$ cat config.mk
export PLATFORM = ihp-sg13g2
export DESIGN_NAME = ipv4_rx_decoder
export DESIGN_NICKNAME = d
export VERILOG_FILES = /design/src/rtl/ipv4_rx_decoder_pkg.sv /design/src/rtl/ipv4_rx_decoder_csum.sv /design/src/rtl/ipv4_rx_decoder.sv
export SDC_FILE = /design/constraint.sdc
export NUM_CORES = 1
export LEC_CHECK = 0
export ABC_AREA = 0
export BUFFER_PORTS_ARGS = -buffer_cell sg13g2_buf_2
export CAP_MARGIN = 25
export CORE_MARGIN = 18
export CORE_UTILIZATION = 65
export DETAILED_ROUTE_END_ITERATION = 8
export PLACE_DENSITY_LB_ADDON = 0.1
export SETUP_SLACK_MARGIN = 0.5
export SLEW_MARGIN = 40
export SYNTH_ARGS = -nofsm -noshare
export SYNTH_HDL_FRONTEND = slang
export SYNTH_HIERARCHICAL = 1
export SYNTH_SLANG_ARGS = --single-unit
$ cat constraint.sdc
create_clock -name clk -period 9.7 [get_ports clk]
set_clock_uncertainty 0.2 [all_clocks]
set_input_delay 1.94 -clock clk [delete_from_list [all_inputs] [get_ports clk]]
set_output_delay 1.94 -clock clk [all_outputs]
set_load 0.03 [all_outputs]
$ cat src/rtl/ipv4_rx_decoder_pkg.sv
// Shared definitions for the IPv4 receive path: FSM states, error codes and header layout.
package ipv4_pkg;

    typedef enum logic [1:0] {
        ST_IDLE,
        ST_HDR,
        ST_PAYLOAD,
        ST_DONE
    } state_t;

    localparam logic [2:0] ERR_NONE    = 3'd0;
    localparam logic [2:0] ERR_VER_IHL = 3'd1;
    localparam logic [2:0] ERR_CSUM    = 3'd2;
    localparam logic [2:0] ERR_PROTO   = 3'd3;
    localparam logic [2:0] ERR_FRAG    = 3'd4;
    localparam logic [2:0] ERR_LEN     = 3'd5;

    localparam logic [3:0] IPV4_VERSION = 4'd4;
    localparam logic [3:0] IHL_MIN      = 4'd5;
    localparam logic [7:0] PROTO_UDP    = 8'd17;

    localparam logic [3:0] HDR_W_FRAG  = 4'd1;
    localparam logic [3:0] HDR_W_PROTO = 4'd2;
    localparam logic [3:0] HDR_W_SRC   = 4'd3;
    localparam logic [3:0] HDR_W_DST   = 4'd4;

    // Keeps the rem valid high bytes of a final word; rem==0 means the word is full.
    function automatic logic [31:0] tail_mask(input logic [1:0] rem);
        logic [31:0] m;
        case (rem)
            2'd1:    m = 32'hFF00_0000;
            2'd2:    m = 32'hFFFF_0000;
            2'd3:    m = 32'hFFFF_FF00;
            default: m = 32'hFFFF_FFFF;
        endcase
        return m;
    endfunction

endpackage

$ cat src/rtl/ipv4_rx_decoder_csum.sv
// Ones'-complement 16-bit accumulator over 32-bit words; sum includes the word presented this cycle.
module ip_csum16_acc (
    input  logic        clk,
    input  logic        reset,
    input  logic        clear,
    input  logic        add,
    input  logic [31:0] word,
    output logic [15:0] sum
);

    logic [15:0] acc;
    logic [15:0] base;
    logic [17:0] raw;
    logic [16:0] fold1;
    logic [15:0] folded;

    // Two folds suffice: the first leaves at most one carry, the second cannot carry again.
    always_comb begin
        base   = clear ? '0 : acc;
        raw    = {2'b00, base} + {2'b00, word[31:16]} + {2'b00, word[15:0]};
        fold1  = {1'b0, raw[15:0]} + {15'd0, raw[17:16]};
        folded = fold1[15:0] + {15'd0, fold1[16]};
        sum    = add ? folded : base;
    end

    always_ff @(posedge clk) begin
        if (reset) begin
            acc <= '0;
        end else if (add || clear) begin
            acc <= sum;
        end
    end

endmodule

$ cat src/rtl/ipv4_rx_decoder.sv
// IPv4 receive decoder: validates the header of a word stream and forwards UDP payload words.
module ipv4_rx_decoder
    import ipv4_pkg::*;
#(
    parameter logic       CHECK_HDR_CSUM = 1'b1,
    parameter logic       DROP_FRAGMENTS = 1'b1,
    parameter logic [7:0] PROTO_ACCEPT   = PROTO_UDP
) (
    input  logic        clk,
    input  logic        reset,
    input  logic [31:0] data_in,
    input  logic        start_in,
    output logic [31:0] src_ip,
    output logic [31:0] dest_ip,
    output logic [15:0] len_udp,
    output logic [31:0] data_out,
    output logic        start_out,
    output logic        valid_out,
    output logic        last_out,
    output logic        ok,
    output logic        fin,
    output logic [2:0]  err_code
);

    state_t      state;
    logic [3:0]  ihl;
    logic [3:0]  hdr_idx;
    logic [15:0] total_len;
    logic [31:0] src_sh;
    logic [31:0] dest_sh;
    logic        frag_bad;
    logic        proto_bad;
    logic [13:0] words_left;
    logic        first_pay;

    logic [15:0] csum_now;
    logic [15:0] hdr_bytes;
    logic [15:0] udp_len;
    logic [13:0] pay_words;
    logic        word0_bad;
    logic        last_hdr;
    logic        csum_bad;
    logic        len_bad;
    logic [2:0]  hdr_err;

    ip_csum16_acc u_csum (
        .clk   (clk),
        .reset (reset),
        .clear (start_in),
        .add   (start_in || (state == ST_HDR)),
        .word  (data_in),
        .sum   (csum_now)
    );

    always_comb begin
        hdr_bytes = {10'd0, ihl, 2'b00};
        udp_len   = total_len - hdr_bytes;
        pay_words = 14'((udp_len + 16'd3) >> 2);
        word0_bad = (data_in[31:28] != IPV4_VERSION) || (data_in[27:24] < IHL_MIN);
        last_hdr  = (state == ST_HDR) && (hdr_idx == ihl - 4'd1);
        csum_bad  = CHECK_HDR_CSUM && (csum_now != 16'hFFFF);
        len_bad   = total_len < (hdr_bytes + 16'd8);
        // Frag and protocol words always precede the last header word, so their flags are settled here.
        if (csum_bad)       hdr_err = ERR_CSUM;
        else if (proto_bad) hdr_err = ERR_PROTO;
        else if (frag_bad)  hdr_err = ERR_FRAG;
        else if (len_bad)   hdr_err = ERR_LEN;
        else                hdr_err = ERR_NONE;
    end

    always_ff @(posedge clk) begin
        if (reset) begin
            state      <= ST_IDLE;
            ihl        <= '0;
            hdr_idx    <= '0;
            total_len  <= '0;
            src_sh     <= '0;
            dest_sh    <= '0;
            frag_bad   <= 1'b0;
            proto_bad  <= 1'b0;
            words_left <= '0;
            first_pay  <= 1'b0;
            src_ip     <= '0;
            dest_ip    <= '0;
            len_udp    <= '0;
            data_out   <= '0;
            start_out  <= 1'b0;
            valid_out  <= 1'b0;
            last_out   <= 1'b0;
            ok         <= 1'b0;
            fin        <= 1'b0;
            err_code   <= ERR_NONE;
        end else begin
            start_out <= 1'b0;
            valid_out <= 1'b0;
            last_out  <= 1'b0;
            ok        <= 1'b0;
            fin       <= 1'b0;
            err_code  <= ERR_NONE;
            data_out  <= '0;
            // A start word always wins: any packet in flight is abandoned without fin.
            if (start_in) begin
                ihl       <= data_in[27:24];
                total_len <= data_in[15:0];
                hdr_idx   <= 4'd1;
                frag_bad  <= 1'b0;
                proto_bad <= 1'b0;
                if (word0_bad) begin
                    fin      <= 1'b1;
                    err_code <= ERR_VER_IHL;
                    state    <= ST_DONE;
                end else begin
                    state <= ST_HDR;
                end
            end else begin
                unique case (state)
                    ST_IDLE: ;
                    ST_HDR: begin
                        hdr_idx <= hdr_idx + 4'd1;
                        if (hdr_idx == HDR_W_FRAG)
                            frag_bad <= DROP_FRAGMENTS && (data_in[13] || (data_in[12:0] != '0));
                        if (hdr_idx == HDR_W_PROTO) proto_bad <= (data_in[23:16] != PROTO_ACCEPT);
                        if (hdr_idx == HDR_W_SRC)   src_sh    <= data_in;
                        if (hdr_idx == HDR_W_DST)   dest_sh   <= data_in;
                        if (last_hdr) begin
                            if (hdr_err != ERR_NONE) begin
                                fin      <= 1'b1;
                                err_code <= hdr_err;
                                state    <= ST_DONE;
                            end else begin
                                src_ip     <= src_sh;
                                dest_ip    <= (hdr_idx == HDR_W_DST) ? data_in : dest_sh;
                                len_udp    <= udp_len;
                                words_left <= pay_words;
                                first_pay  <= 1'b1;
                                state      <= ST_PAYLOAD;
                            end
                        end
                    end
                    ST_PAYLOAD: begin
                        valid_out  <= 1'b1;
                        start_out  <= first_pay;
                        first_pay  <= 1'b0;
                        words_left <= words_left - 14'd1;
                        if (words_left == 14'd1) begin
                            data_out <= data_in & tail_mask(len_udp[1:0]);
                            last_out <= 1'b1;
                            fin      <= 1'b1;
                            ok       <= 1'b1;
                            state    <= ST_DONE;
                        end else begin
                            data_out <= data_in;
                        end
                    end
                    ST_DONE: state <= ST_IDLE;
                endcase
            end
        end
    end

endmodule

* After elaboration in Yosys (flattened, before gate mapping) *
Index checks and enable logic that the tools add are counted.

storage, ports and cells
  word-level logic and storage cells = 114
  bits in registers = 242
  output and inout bits = 120

cells by class
  mux-type cells = 39
  bitwise operators = 4
  reductions and logical operators = 19
  $lt $le $gt $ge = 2
  add/sub/neg operators = 10
  equal/unequal tests = 19

operators with widths
  kind                   number
  $mux 32                6
  $pmux 24 s3            1
  $and 32x32->32         1
  $mux 16                2
  $mux 14                2
  $pmux 14 s2            1
  $mux 3                 8
  $add 18x16->18         1
  $add 16x16->17         1
  $add 16x2->17          1
  $add 16x1->16          1
  $add 16x2->16 const B  1
  $lt 16x7->1            1
  $ne 16x16->1 const B   1
  $sub 16x6->16          1
  $eq 14x1->1 const B    1
  $sub 14x1->14 const B  1
  $reduce_bool 13->1     1
  $mux 1                 12
  $eq 2x2->1 const B     4
  $eq 4x2->1 const B     2
  $mux 2                 4
  $ne 8x5->1 const B     1
  $reduce_and 4->1       2
  23 further kinds       36

* Logic depth before layout (Yosys ltp) *
Gate-level depths: netlist (run 1).

  depth in word-level cells = 13
  mapped depth = 31
  mapped depth without buffers = 22

* Cells and area by module *
Netlist (run 1), hierarchy kept.

by module, submodules not included
  module           cells an instance  times used  area an instance (um2)
  ipv4_rx_decoder  1230               1           20482.4
  ip_csum16_acc    595                1           6643.9

* Worst setup path before layout (run 1) *
OpenSTA, ideal clock, no wires.

  path type = input to register
  start point = in data_in[17]
  end point = reg words_left[12]
  stages on the path = 30
  data required time = 9366 ps
  setup time = 134 ps
  setup slack = 3756 ps
  arrival time = 5610 ps
  path buffers = 8
  cells stage by stage = buf_8 a22oi_1 o21ai_1 buf_2 nand3_1 buf_4 a221oi_1 a21o_1 mux2_1 buf_1 nand3_1 and4_1 buf_1 and4_1 a221oi_1 buf_4 nor2_2 and4_1 buf_2 a21oi_1 or4_1 nor3_1 nand4_1 nor4_1 nand2b_1 or4_1 buf_8 a221oi_1 o21ai_1 nor4_2

between the ends
  word-level cells in the longest chain between the ends = 10

RTL lines
  element                     line                        source
  start, declared             ipv4_rx_decoder.sv:11       input logic [31:0] data_in,
  $add 16x16->17              ipv4_rx_decoder_csum.sv:20  raw = {2'b00, base} + {2'b00, word[31:16]} + {2'b00, word[15:0]};
  $add 18x16->18              ipv4_rx_decoder_csum.sv:20
  $add 16x2->17               ipv4_rx_decoder_csum.sv:21  fold1 = {1'b0, raw[15:0]} + {15'd0, raw[17:16]};
  $add 16x1->16               ipv4_rx_decoder_csum.sv:22  folded = fold1[15:0] + {15'd0, fold1[16]};
  $mux 16                     ipv4_rx_decoder_csum.sv:23  sum = add ? folded : base;
  net csum_now[14]            ipv4_rx_decoder.sv:36       logic [15:0] csum_now;
  $ne 16x16->1                ipv4_rx_decoder.sv:61       csum_bad = CHECK_HDR_CSUM && (csum_now != 16'hFFFF);
  $mux 3                      ipv4_rx_decoder.sv:64       if (csum_bad) hdr_err = ERR_CSUM;
  $reduce_bool 3->1           ipv4_rx_decoder.sv:126      if (hdr_err != ERR_NONE) begin
  $ne 2x2->1 (no line)        -
  $reduce_and 4->1 (no line)  -
  end signal, assigned        ipv4_rx_decoder.sv:134      words_left <= pay_words;
  end signal, assigned        ipv4_rx_decoder.sv:144      words_left <= words_left - 14'd1;
  end, declared               ipv4_rx_decoder.sv:33       logic [13:0] words_left;

The timed path passes the listed nets, and every way through them passes these cells.
A chain may end at the register's enable or synchronous reset.

* Worst setup path in the final report (run 1) *
  start point = in data_in[16]
  end point = reg src_ip[3]

between the ends
  word-level cells in the longest chain between the ends = 10

RTL lines
  element                     line                        source
  $add 16x16->17              ipv4_rx_decoder_csum.sv:20
  $add 18x16->18              ipv4_rx_decoder_csum.sv:20
  $add 16x2->17               ipv4_rx_decoder_csum.sv:21
  $add 16x1->16               ipv4_rx_decoder_csum.sv:22
  $mux 16                     ipv4_rx_decoder_csum.sv:23
  net csum_now[14]            ipv4_rx_decoder.sv:36
  $ne 16x16->1                ipv4_rx_decoder.sv:61
  $mux 3                      ipv4_rx_decoder.sv:64
  $reduce_bool 3->1           ipv4_rx_decoder.sv:126
  $not 1->1 (no line)         -
  $reduce_and 4->1 (no line)  -
  end signal, assigned        ipv4_rx_decoder.sv:131      src_ip <= src_sh;
  end, declared               ipv4_rx_decoder.sv:13       output logic [31:0] src_ip,

The timed path passes the listed nets, and every way through them passes these cells.

==> results.cfg, run 1 <==
[worst_hold_path]
holdCritStartpoint = dest_ip[6]$_SDFFE_PP0P_
worst_hold_path_type = flop to flop
min_path_cells = 2
min_to = dest_ip[6]$_SDFFE_PP0P_

[logic_synthesis]
synth_cells = 1825
ys_seq_area_share_pct = 43.7
ys_ff_latch = 242
synthesis.area_mm2 = 0.0271
synth_cell_types = 42
synth_warnings = 4
syn_area_per_cell_um2 = 14.9

[worst_setup_path]
rr_worst_depth = 26
criticalPathCategory = primary input to flop
end_kind = flop
rr_endpoint = src_ip[3]$_SDFFE_PP0P_
crit_arrival_ns = 7.59
critPathLaunchType = primary input
worstPathRequired_ns = 9.67
cp_max_fo = 8
r2r_slack_ns = 3.52
r2r_start = u_csum/acc[0]$_SDFFE_PP0P_

[floorplan]
die_x_um = 240
core_area_mm2 = 0.0409
initial_core_util_pct = 66.4
fp.dieH_um = 240
tapCellCount = 0
num_io_pins = 155
rows = 53
dieArea_mm2 = 0.0577

[clock_tree]
numCtsBuffers = 40
clkTransAtPathRegs_ns = 0.02
clock_latency_ns = 0.30
cts.sinks = 242
cts_max_level = 3
clock_path_buffers = 3
hold_buffers = 0
cts_tree = done
cts_setup_buffers = 0
cts-root-buf = buf_8
cts-resized-gates = 0

[routing]
first_pass_iters = 5
routedWlPerCell_um = 27.6
vias = 14200
drtIter0Drc = 1036
wirelength_mm = 62.1
wl_metal3_mm = 24.6
drc = 0
drtAntennaViolNets = 0
wl_metal2_mm = 32.8
metal4_length_mm = 4.74
viasPerCell = 6.30

[global_route]
grt_pass1_vias = 13500
grt_pass1_wl_mm = 94.8
antenna_found_initial = 0
grt_start_max_net_pins = 9
overflow = 0
grtUsageTotal_pct = 14.0

[pwr]
powerDensity_mw_per_mm2 = 87.1
swShare_pct = 22.2
pwr-share-seq_pct = 51.7
power_frac_comb_pct = 16.9
p_sw_uw = 608
max-vdd-ir-drop_uv = 2450
intPower_uw = 2130
p_leak_uw = 0.755
clkPwrFrac_pct = 31.4

[cells_and_area]
drive_gt1_share_pct = 10.1
diodes = 0
final_nets = 2289
stdcell_count = 2254
final_cell_mix = nand2_1 (396), dfrbpq_1 (242), tiehi (242), a21oi_1 (230), buf_2 (154)
final_area_mm2 = 0.0314
seqCellArea_mm2 = 0.0119
syn_to_final_growth_pct = 15.9
fill_cells = 1831
final_common_cell = nand2_1
multi_input_area_mm2 = 0.0133

[sta]
max_freq_mhz = 131
maxSlewHeadroom_pct = 73.5
rsz0062_at_grt = no
maxSlewViolCount = 0
min_period_ns = 7.63
tightest_slew_ns = 0.666
fin_tns_setup_ns = 0
setup_viol = 0
final.period_utilization_pct = 78.6
hold_violations = 0
drv_fanout = 0

[placed_design]
dp_cells = 2212
hpwl_mm = 49.0
gp_congestion = 0.547
placedInstanceArea_mm2 = 0.0297
numPortBuffers = 154

[flow_run]
maxCapViolCount = 0

[status]
status = finished, final reports clean
## how the worst max path moves through the flow
stage           startpoint                     endpoint  slack (ns)  cells past startpoint
2_1_floorplan  data_in[17]  words_left[12]$_SDFFE_PP0P_        3.76                     30
3_3_place_gp   data_in[17]      src_ip[10]$_SDFFE_PP0P_        2.24                     27
3_5_place_dp   data_in[17]       src_ip[3]$_SDFFE_PP0P_        1.93                     27
4_1_cts        data_in[17]       src_ip[3]$_SDFFE_PP0P_        2.25                     27
5_1_grt        data_in[16]       src_ip[3]$_SDFFE_PP0P_        1.70                     27
6_report       data_in[16]       src_ip[3]$_SDFFE_PP0P_        2.07                     27
## critical path, stage by stage
cell and delay [ns]:
buf_2 0.10, a22oi_1 0.11, o21ai_1 0.28, nand3_1 0.31
a221oi_1 0.23, xnor2_1 0.33, xnor2_1 0.23, a221oi_1 0.30
nand4_1 0.30, a221oi_1 0.53, nor2_2 0.24, nand4_1 0.15
a21oi_1 0.06, or4_1 0.22, nor3_1 0.13, nand4_1 0.17
nor4_1 0.31, nand2b_1 0.27, nor4_2 0.22, buf_1 0.21
buf_1 0.20, buf_1 0.16, buf_1 0.14, buf_1 0.15
buf_1 0.16, nand2_1 0.09, a21oi_1 0.08
## power groups by stage
stage                     Sequential (uW)  Clock, uW  Combinational [uW]
after floorplan                      1420          0                 368
after global placement               1420          0                 437
after detailed placement             1420          0                 448
after CTS                            1410        861                 450
after global routing                 1420        902                 504
final                                1410        860                 463
## kinds of logic after synthesis
group	Yosys count	synth area share, %
compound gates	400	14.7
simple gates	834	26.6
buf+inv	213	7.12
mux	46	3.08
other cells	2	0.0535
xor+xnor	88	4.71
flops	242	43.7
## sequential cells by signal, indices dropped and copies added, names as in the netlist
signal,count
hdr_idx,4
len_udp,16
dest_sh,32
first_pay,1
src_sh,32
ihl,4
fin,1
u_csum/acc,16
state,2
data_out,32
err_code,3
total_len,16
words_left,14
frag_bad,1
dest_ip,32
valid_out,1
start_out,1
proto_bad,1
ok,1
src_ip,32
## metal layers
layer | global-route usage (%) | up-vias | part of all wire [%]
Metal4 | 1.14 | 8 | 7.6
Metal3 | 19.5 | 661 | 40
Metal1 | - | 7021 | -
Metal5 | 0 | - | 0.084
Metal2 | 37.4 | 6515 | 53
## cell type report
cell class                      count  area share [%]
Sequential cell                   242            37.7
Inverter                           54           0.935
Timing Repair Buffer              306            7.95
Multi-Input combinational cell   1368            42.4
Tie cell                          242            5.59
Clock buffer                       42            5.44
## through the flow
step	util, %	total power [uW]	setup WS (ns)	hold WS (ns)
floorplan	-	1780	3.76	0.0545
global placement	72.7	1860	2.24	0.0841
detailed placement	72.7	1870	1.93	0.0867
CTS	76.9	2720	2.25	0.0934
global route	76.9	2820	1.70	0.104
finish	76.9	2740	2.07	0.0898
## cells in the mapped netlist, drive strengths merged
master  instances  share of area (%)
a21o           23                1.1
a21oi         232                7.8
a221oi         43                2.3
a22oi          21               0.84
and2           58                1.9
and3           15               0.70
and4           12               0.64
buf           159                6.0
dfrbpq        242                 44
inv            54                1.1
mux2           46                3.1
nand2         400                 11
nand2b         30                1.1
nand3          41                1.4
nand3b          6               0.28
nand4          23               0.92
nor2           86                2.3
nor2b          43                1.5
nor3           35                1.2
nor4           40                2.0
o21ai          81                2.7
or2            26               0.88
or3             7               0.33
or4            12               0.65
tiehi           2              0.054
xnor2          64                3.4
xor2           24                1.3
Power figures use the tool's default switching activity.
==> run 2, diff against run 1 <==
- CORE_UTILIZATION: 65 -> 60
- clock period: 9.7 -> 7.86 ns (I/O delays scaled with it)
==> run 2 against run 1 <==
Via count is 2.5% lower. Sequential power is 23% higher. Largest cell class unchanged. Highest routed layer unchanged. Routed wire length is 1.2% lower. Combinational power is 24% higher. Design area hardly changed.
==> results.cfg, run 2 (synthesis gave the netlist of run 1 again) <==
[flow_run]
maxCapViolCount = 0

[floorplan]
dieArea_mm2 = 0.0618
rows = 56
die_x_um = 249
fp.dieH_um = 249
core_area_mm2 = 0.0449
num_io_pins = 155
initial_core_util_pct = 60.4
tapCellCount = 0

[worst_setup_path]
end_kind = flop
crit_top_cell = buf_1
cp.depth = 29
critPathMaxStageDelay_ns = 0.42
cp_max_fo = 8
rr_worst_depth = 26
cpLargestDelayFamily = simple AND/OR/NAND/NOR gates
criticalPathCategory = primary input to flop
worstPathRequired_ns = 7.82
critPathLaunchType = primary input
worst-path-buf-inv = 9
critPathSlowestCell = a221oi_1
crit_arrival_ns = 6.83

[clock_tree]
cts-root-buf = buf_8
clock_latency_ns = 0.30
cts-resized-gates = 0
cts.sinks = 242
numCtsBuffers = 40
clkTransAtPathRegs_ns = 0.02
cts_tree = done
hold_buffers = 0
cts_max_level = 3
clock_path_buffers = 3

[pwr]
p_leak_uw = 0.989
powerDensity_mw_per_mm2 = 108
max-vdd-ir-drop_uv = 3250

[sta]
rsz0062_at_grt = no
setup_viol = 0
tightest_slew_ns = 0.950
max_freq_mhz = 146
min_period_ns = 6.87
maxSlewViolCount = 0
fin_tns_setup_ns = 0
maxSlewHeadroom_pct = 62.1
drv_fanout = 0
final.period_utilization_pct = 87.4
hold_violations = 0

[worst_hold_path]
worst_hold_path_type = flop to flop
min_path_cells = 1

[cells_and_area]
diodes = 0
syn_to_final_growth_pct = 15.8
fill_cells = 2236
final_area_mm2 = 0.0314
final_nets = 2285
final_common_cell = nand2_1
drive_gt1_share_pct = 10.3
final_cell_mix = nand2_1 (396), dfrbpq_1 (242), tiehi (242), a21oi_1 (230), buf_2 (158)

[global_route]
grt_start_max_net_pins = 9
overflow = 0
antenna_found_initial = 0
grt_pass1_wl_mm = 94.4
grtUsageTotal_pct = 13.0
grt_pass1_vias = 13600

[routing]
viasPerCell = 6.16
top_layer = Metal5
wl_metal2_mm = 32.0
routedWlPerCell_um = 27.3
drc = 0
vias = 13900
first_pass_iters = 5
drtIter0Drc = 1081
wl_metal3_mm = 26.3
wirelength_mm = 61.4
metal4_length_mm = 3.11
drtAntennaViolNets = 0

[placed_design]
hpwl_mm = 48.9
gp_congestion = 0.530
numPortBuffers = 154
placedInstanceArea_mm2 = 0.0297

[status]
status = finished, final reports clean
run 2: power by group:
group,internal (uW),switching (uW),total (uW)
registers,1720,26.2,1740
clock network,693,371,1070
logic,217,357,574
total,2630,754,3380
run 2: cell type report:
cell class              count  area [um^2]  share of cell area, %
clock buffers              42         1710                   5.44
inverters                  54          294                  0.936
flip-flops and latches    242        11900                   37.7
tie cells                 242         1760                   5.59
repair buffers            302         2480                   7.89
multi-input cells        1368        13300                   42.4
run 2: final timing paths:
path | start | end | slack, ns
worst max register to register | u_csum/acc[0]$_SDFFE_PP0P_ | src_ip[8]$_SDFFE_PP0P_ | 2.14
worst min-delay path | first_pay$_SDFFE_PP0P_ | start_out$_SDFF_PP0_ | 0.08
worst max-delay path | start_in | src_ip[8]$_SDFFE_PP0P_ | 0.99
worst min register to register | first_pay$_SDFFE_PP0P_ | start_out$_SDFF_PP0_ | 0.08
run 2: layer usage:
metal / global-route usage, % / up-vias
Metal1: - / 6996
Metal2: 33.3 / 6389
Metal3: 19.8 / 465
Metal4: 0.205 / 5
Metal5: 0 / -
run 2: worst register-to-register path: stages, from the launching register on:
cell and delay, ns:
dfrbpq_1 0.26, a22oi_1 0.14, o21ai_1 0.30, nand3_1 0.33, a221oi_1 0.42, a21o_1 0.27
mux2_1 0.26, nand3_1 0.09, and4_1 0.23, and4_1 0.16, a221oi_1 0.07, buf_2 0.13
nor2_2 0.16, and4_1 0.28, a21oi_1 0.06, or4_1 0.23, nor3_1 0.12, nand4_1 0.14
nor4_1 0.36, nand2b_1 0.28, nor4_2 0.22, buf_2 0.17, buf_1 0.19, buf_1 0.19
buf_1 0.18, nand2_1 0.08, a21oi_1 0.09
run 2: per-stage QoR:
stage          hold WS [ns]  power [uW]  utilization (%)  cells  setup slack [ns]
2_1_floorplan        0.0545        2200                -   2065              2.28
3_3_place_gp         0.0706        2300             66.1   2206             0.924
3_5_place_dp         0.0814        2310             66.1   2206             0.631
4_1_cts              0.0889        3370             69.9   2248             0.941
5_1_grt              0.0997        3490             70.0   2250             0.589
6_report             0.0831        3380             70.0   2250             0.989
run 2: repair_timing:
action,4_1_cts,5_1_grt
endpoints found under the hold margin,0,0
setup buffers,0,2
setup endpoints to repair,0,34
==> run 3, diff against run 2 <==
- CORE_UTILIZATION: 60 -> 30
==> run 3 against run 2 <==
Fmax fell by 0.69%. Final cell count increased by 0.36%. Count of clock-buffer cells in the layout is the same. Power rose by 4.4%. Global-route usage decreased by 4.6 points. First-iteration DRC count decreased by 34%. Sequential share of layout area fell by 0.36 points. Register-to-register slack about the same. Critical endpoint is now dest_ip[30]$_SDFFE_PP0P_.
==> results.cfg, run 3 (synthesis gave the netlist of run 1 again) <==
[pwr]
powerDensity_mw_per_mm2 = 111
totalPowerFinal_uw = 3530
p_sw_uw = 812
max-vdd-ir-drop_uv = 2050
intPower_uw = 2720
swShare_pct = 23.0
pwr-share-seq_pct = 49.4
clkPwrFrac_pct = 33.7
p_leak_uw = 3.73
power_frac_comb_pct = 16.9

[worst_setup_path]
critPathSlowestCell = nor4_2
end_kind = flop
cp.depth = 28
criticalPathCategory = primary input to flop
critPathLaunch = start_in
critPathMaxStageDelay_ns = 0.55
critPathLaunchType = primary input
worstPathRequired_ns = 7.80
crit_arrival_ns = 6.86
cp_max_fo = 8
r2r_start = u_csum/acc[0]$_SDFFE_PP0P_
cpLargestDelayFamily = simple AND/OR/NAND/NOR gates
worst-path-buf-inv = 7
rr_worst_depth = 25

[cells_and_area]
final_core_util_pct = 35.4
syn_to_final_growth_pct = 16.9
multi_input_area_mm2 = 0.0133
fill_cells = 5901
diodes = 0
seqCellArea_mm2 = 0.0119
final_cell_mix = nand2_1 (396), dfrbpq_1 (242), tiehi (242), a21oi_1 (230), buf_2 (157)
final_nets = 2293
drive_gt1_share_pct = 10.4
final_common_cell = nand2_1

[status]
status = finished, final reports clean

[worst_hold_path]
holdCritStartpoint = first_pay$_SDFFE_PP0P_
min_path_cells = 1
worst_hold_path_type = flop to flop

[clock_tree]
cts-resized-gates = 0
cts-root-buf = buf_16
cts_setup_buffers = 0
clock_path_buffers = 3
cts_tree = done
clkTransAtPathRegs_ns = 0.02
hold_buffers = 0
numCtsBuffers = 40
clock_latency_ns = 0.27
cts.sinks = 242
cts_max_level = 3

[global_route]
grt_start_max_net_pins = 9
grtUsageTotal_pct = 8.34
grt_pass1_vias = 13700
overflow = 0
grt_pass1_wl_mm = 106
antenna_found_initial = 0

[routing]
first_pass_iters = 4
drc = 0
viasPerCell = 6.01
vias = 13600
drtIter0Drc = 711
wirelength_mm = 73.4
routedWlPerCell_um = 32.5
drtAntennaViolNets = 0

[floorplan]
dieArea_mm2 = 0.113
num_io_pins = 155
rows = 79
fp.dieH_um = 337
tapCellCount = 0
initial_core_util_pct = 30.3
core_area_mm2 = 0.0896
die_x_um = 337

[sta]
fin_tns_setup_ns = 0
maxSlewViolCount = 0
setup_ws_ns = 0.941
rsz0062_at_grt = no
final.period_utilization_pct = 88.0
setup_viol = 0
max_freq_mhz = 145
hold_violations = 0
maxSlewHeadroom_pct = 74.0
tightest_slew_ns = 0.652
min_period_ns = 6.92
whs_ns = 0.0810
drv_fanout = 0

[flow_run]
maxCapViolCount = 0

[placed_design]
pre_cts_slack_ns = 0.298
hpwl_mm = 58.1
gp_congestion = 0.495
numPortBuffers = 154
==> run 3: cell types whose count changed in the layout (fill, tap and decap cells not counted), sizes merged <==
cell  previous run  this run
buf            344       352
==> run 3: stage by stage <==
| stage | std cells | cell area, um^2 |
|---|---|---|
| final | 2258 | 31700 |
| after global routing | 2258 | 31700 |
| after CTS | 2254 | 31700 |
| after detailed placement | 2212 | 29800 |
| after global placement | 2212 | 29800 |
| after floorplan | 2065 | 28900 |
==> run 3: power by group through the flow <==
stage,clock network [uW],registers [uW],logic (uW)
2_1_floorplan,0,1750,455
3_3_place_gp,0,1760,590
3_5_place_dp,0,1760,586
4_1_cts,1200,1740,590
5_1_grt,1260,1750,656
6_report,1190,1740,597
==> run 3: layout make-up <==
type | count | share of cell area, %
inverter | 54 | 0.927
timing repair buffer | 310 | 8.14
multi-input combinational | 1368 | 42.0
clock buffer | 42 | 6.01
sequential | 242 | 37.4
tie | 242 | 5.54
==> run 3: worst paths after layout <==
kind                            slack (ns)                  endpoint
worst min-delay path                  0.08      start_out$_SDFF_PP0_
worst max-delay path                  0.94  dest_ip[30]$_SDFFE_PP0P_
worst max register to register        2.15  dest_ip[30]$_SDFFE_PP0P_
worst min register to register        0.08      start_out$_SDFF_PP0_
==> run 3: per-layer routing <==
| metal | wire, um | track usage, % | vias up |
|---|---|---|---|
| Metal4 | 1930 | 0.329 | 0 |
| Metal5 | 0 | 0 | - |
| Metal3 | 31100 | 12.9 | 237 |
| Metal1 | - | - | 7017 |
| Metal2 | 40400 | 21.0 | 6322 |
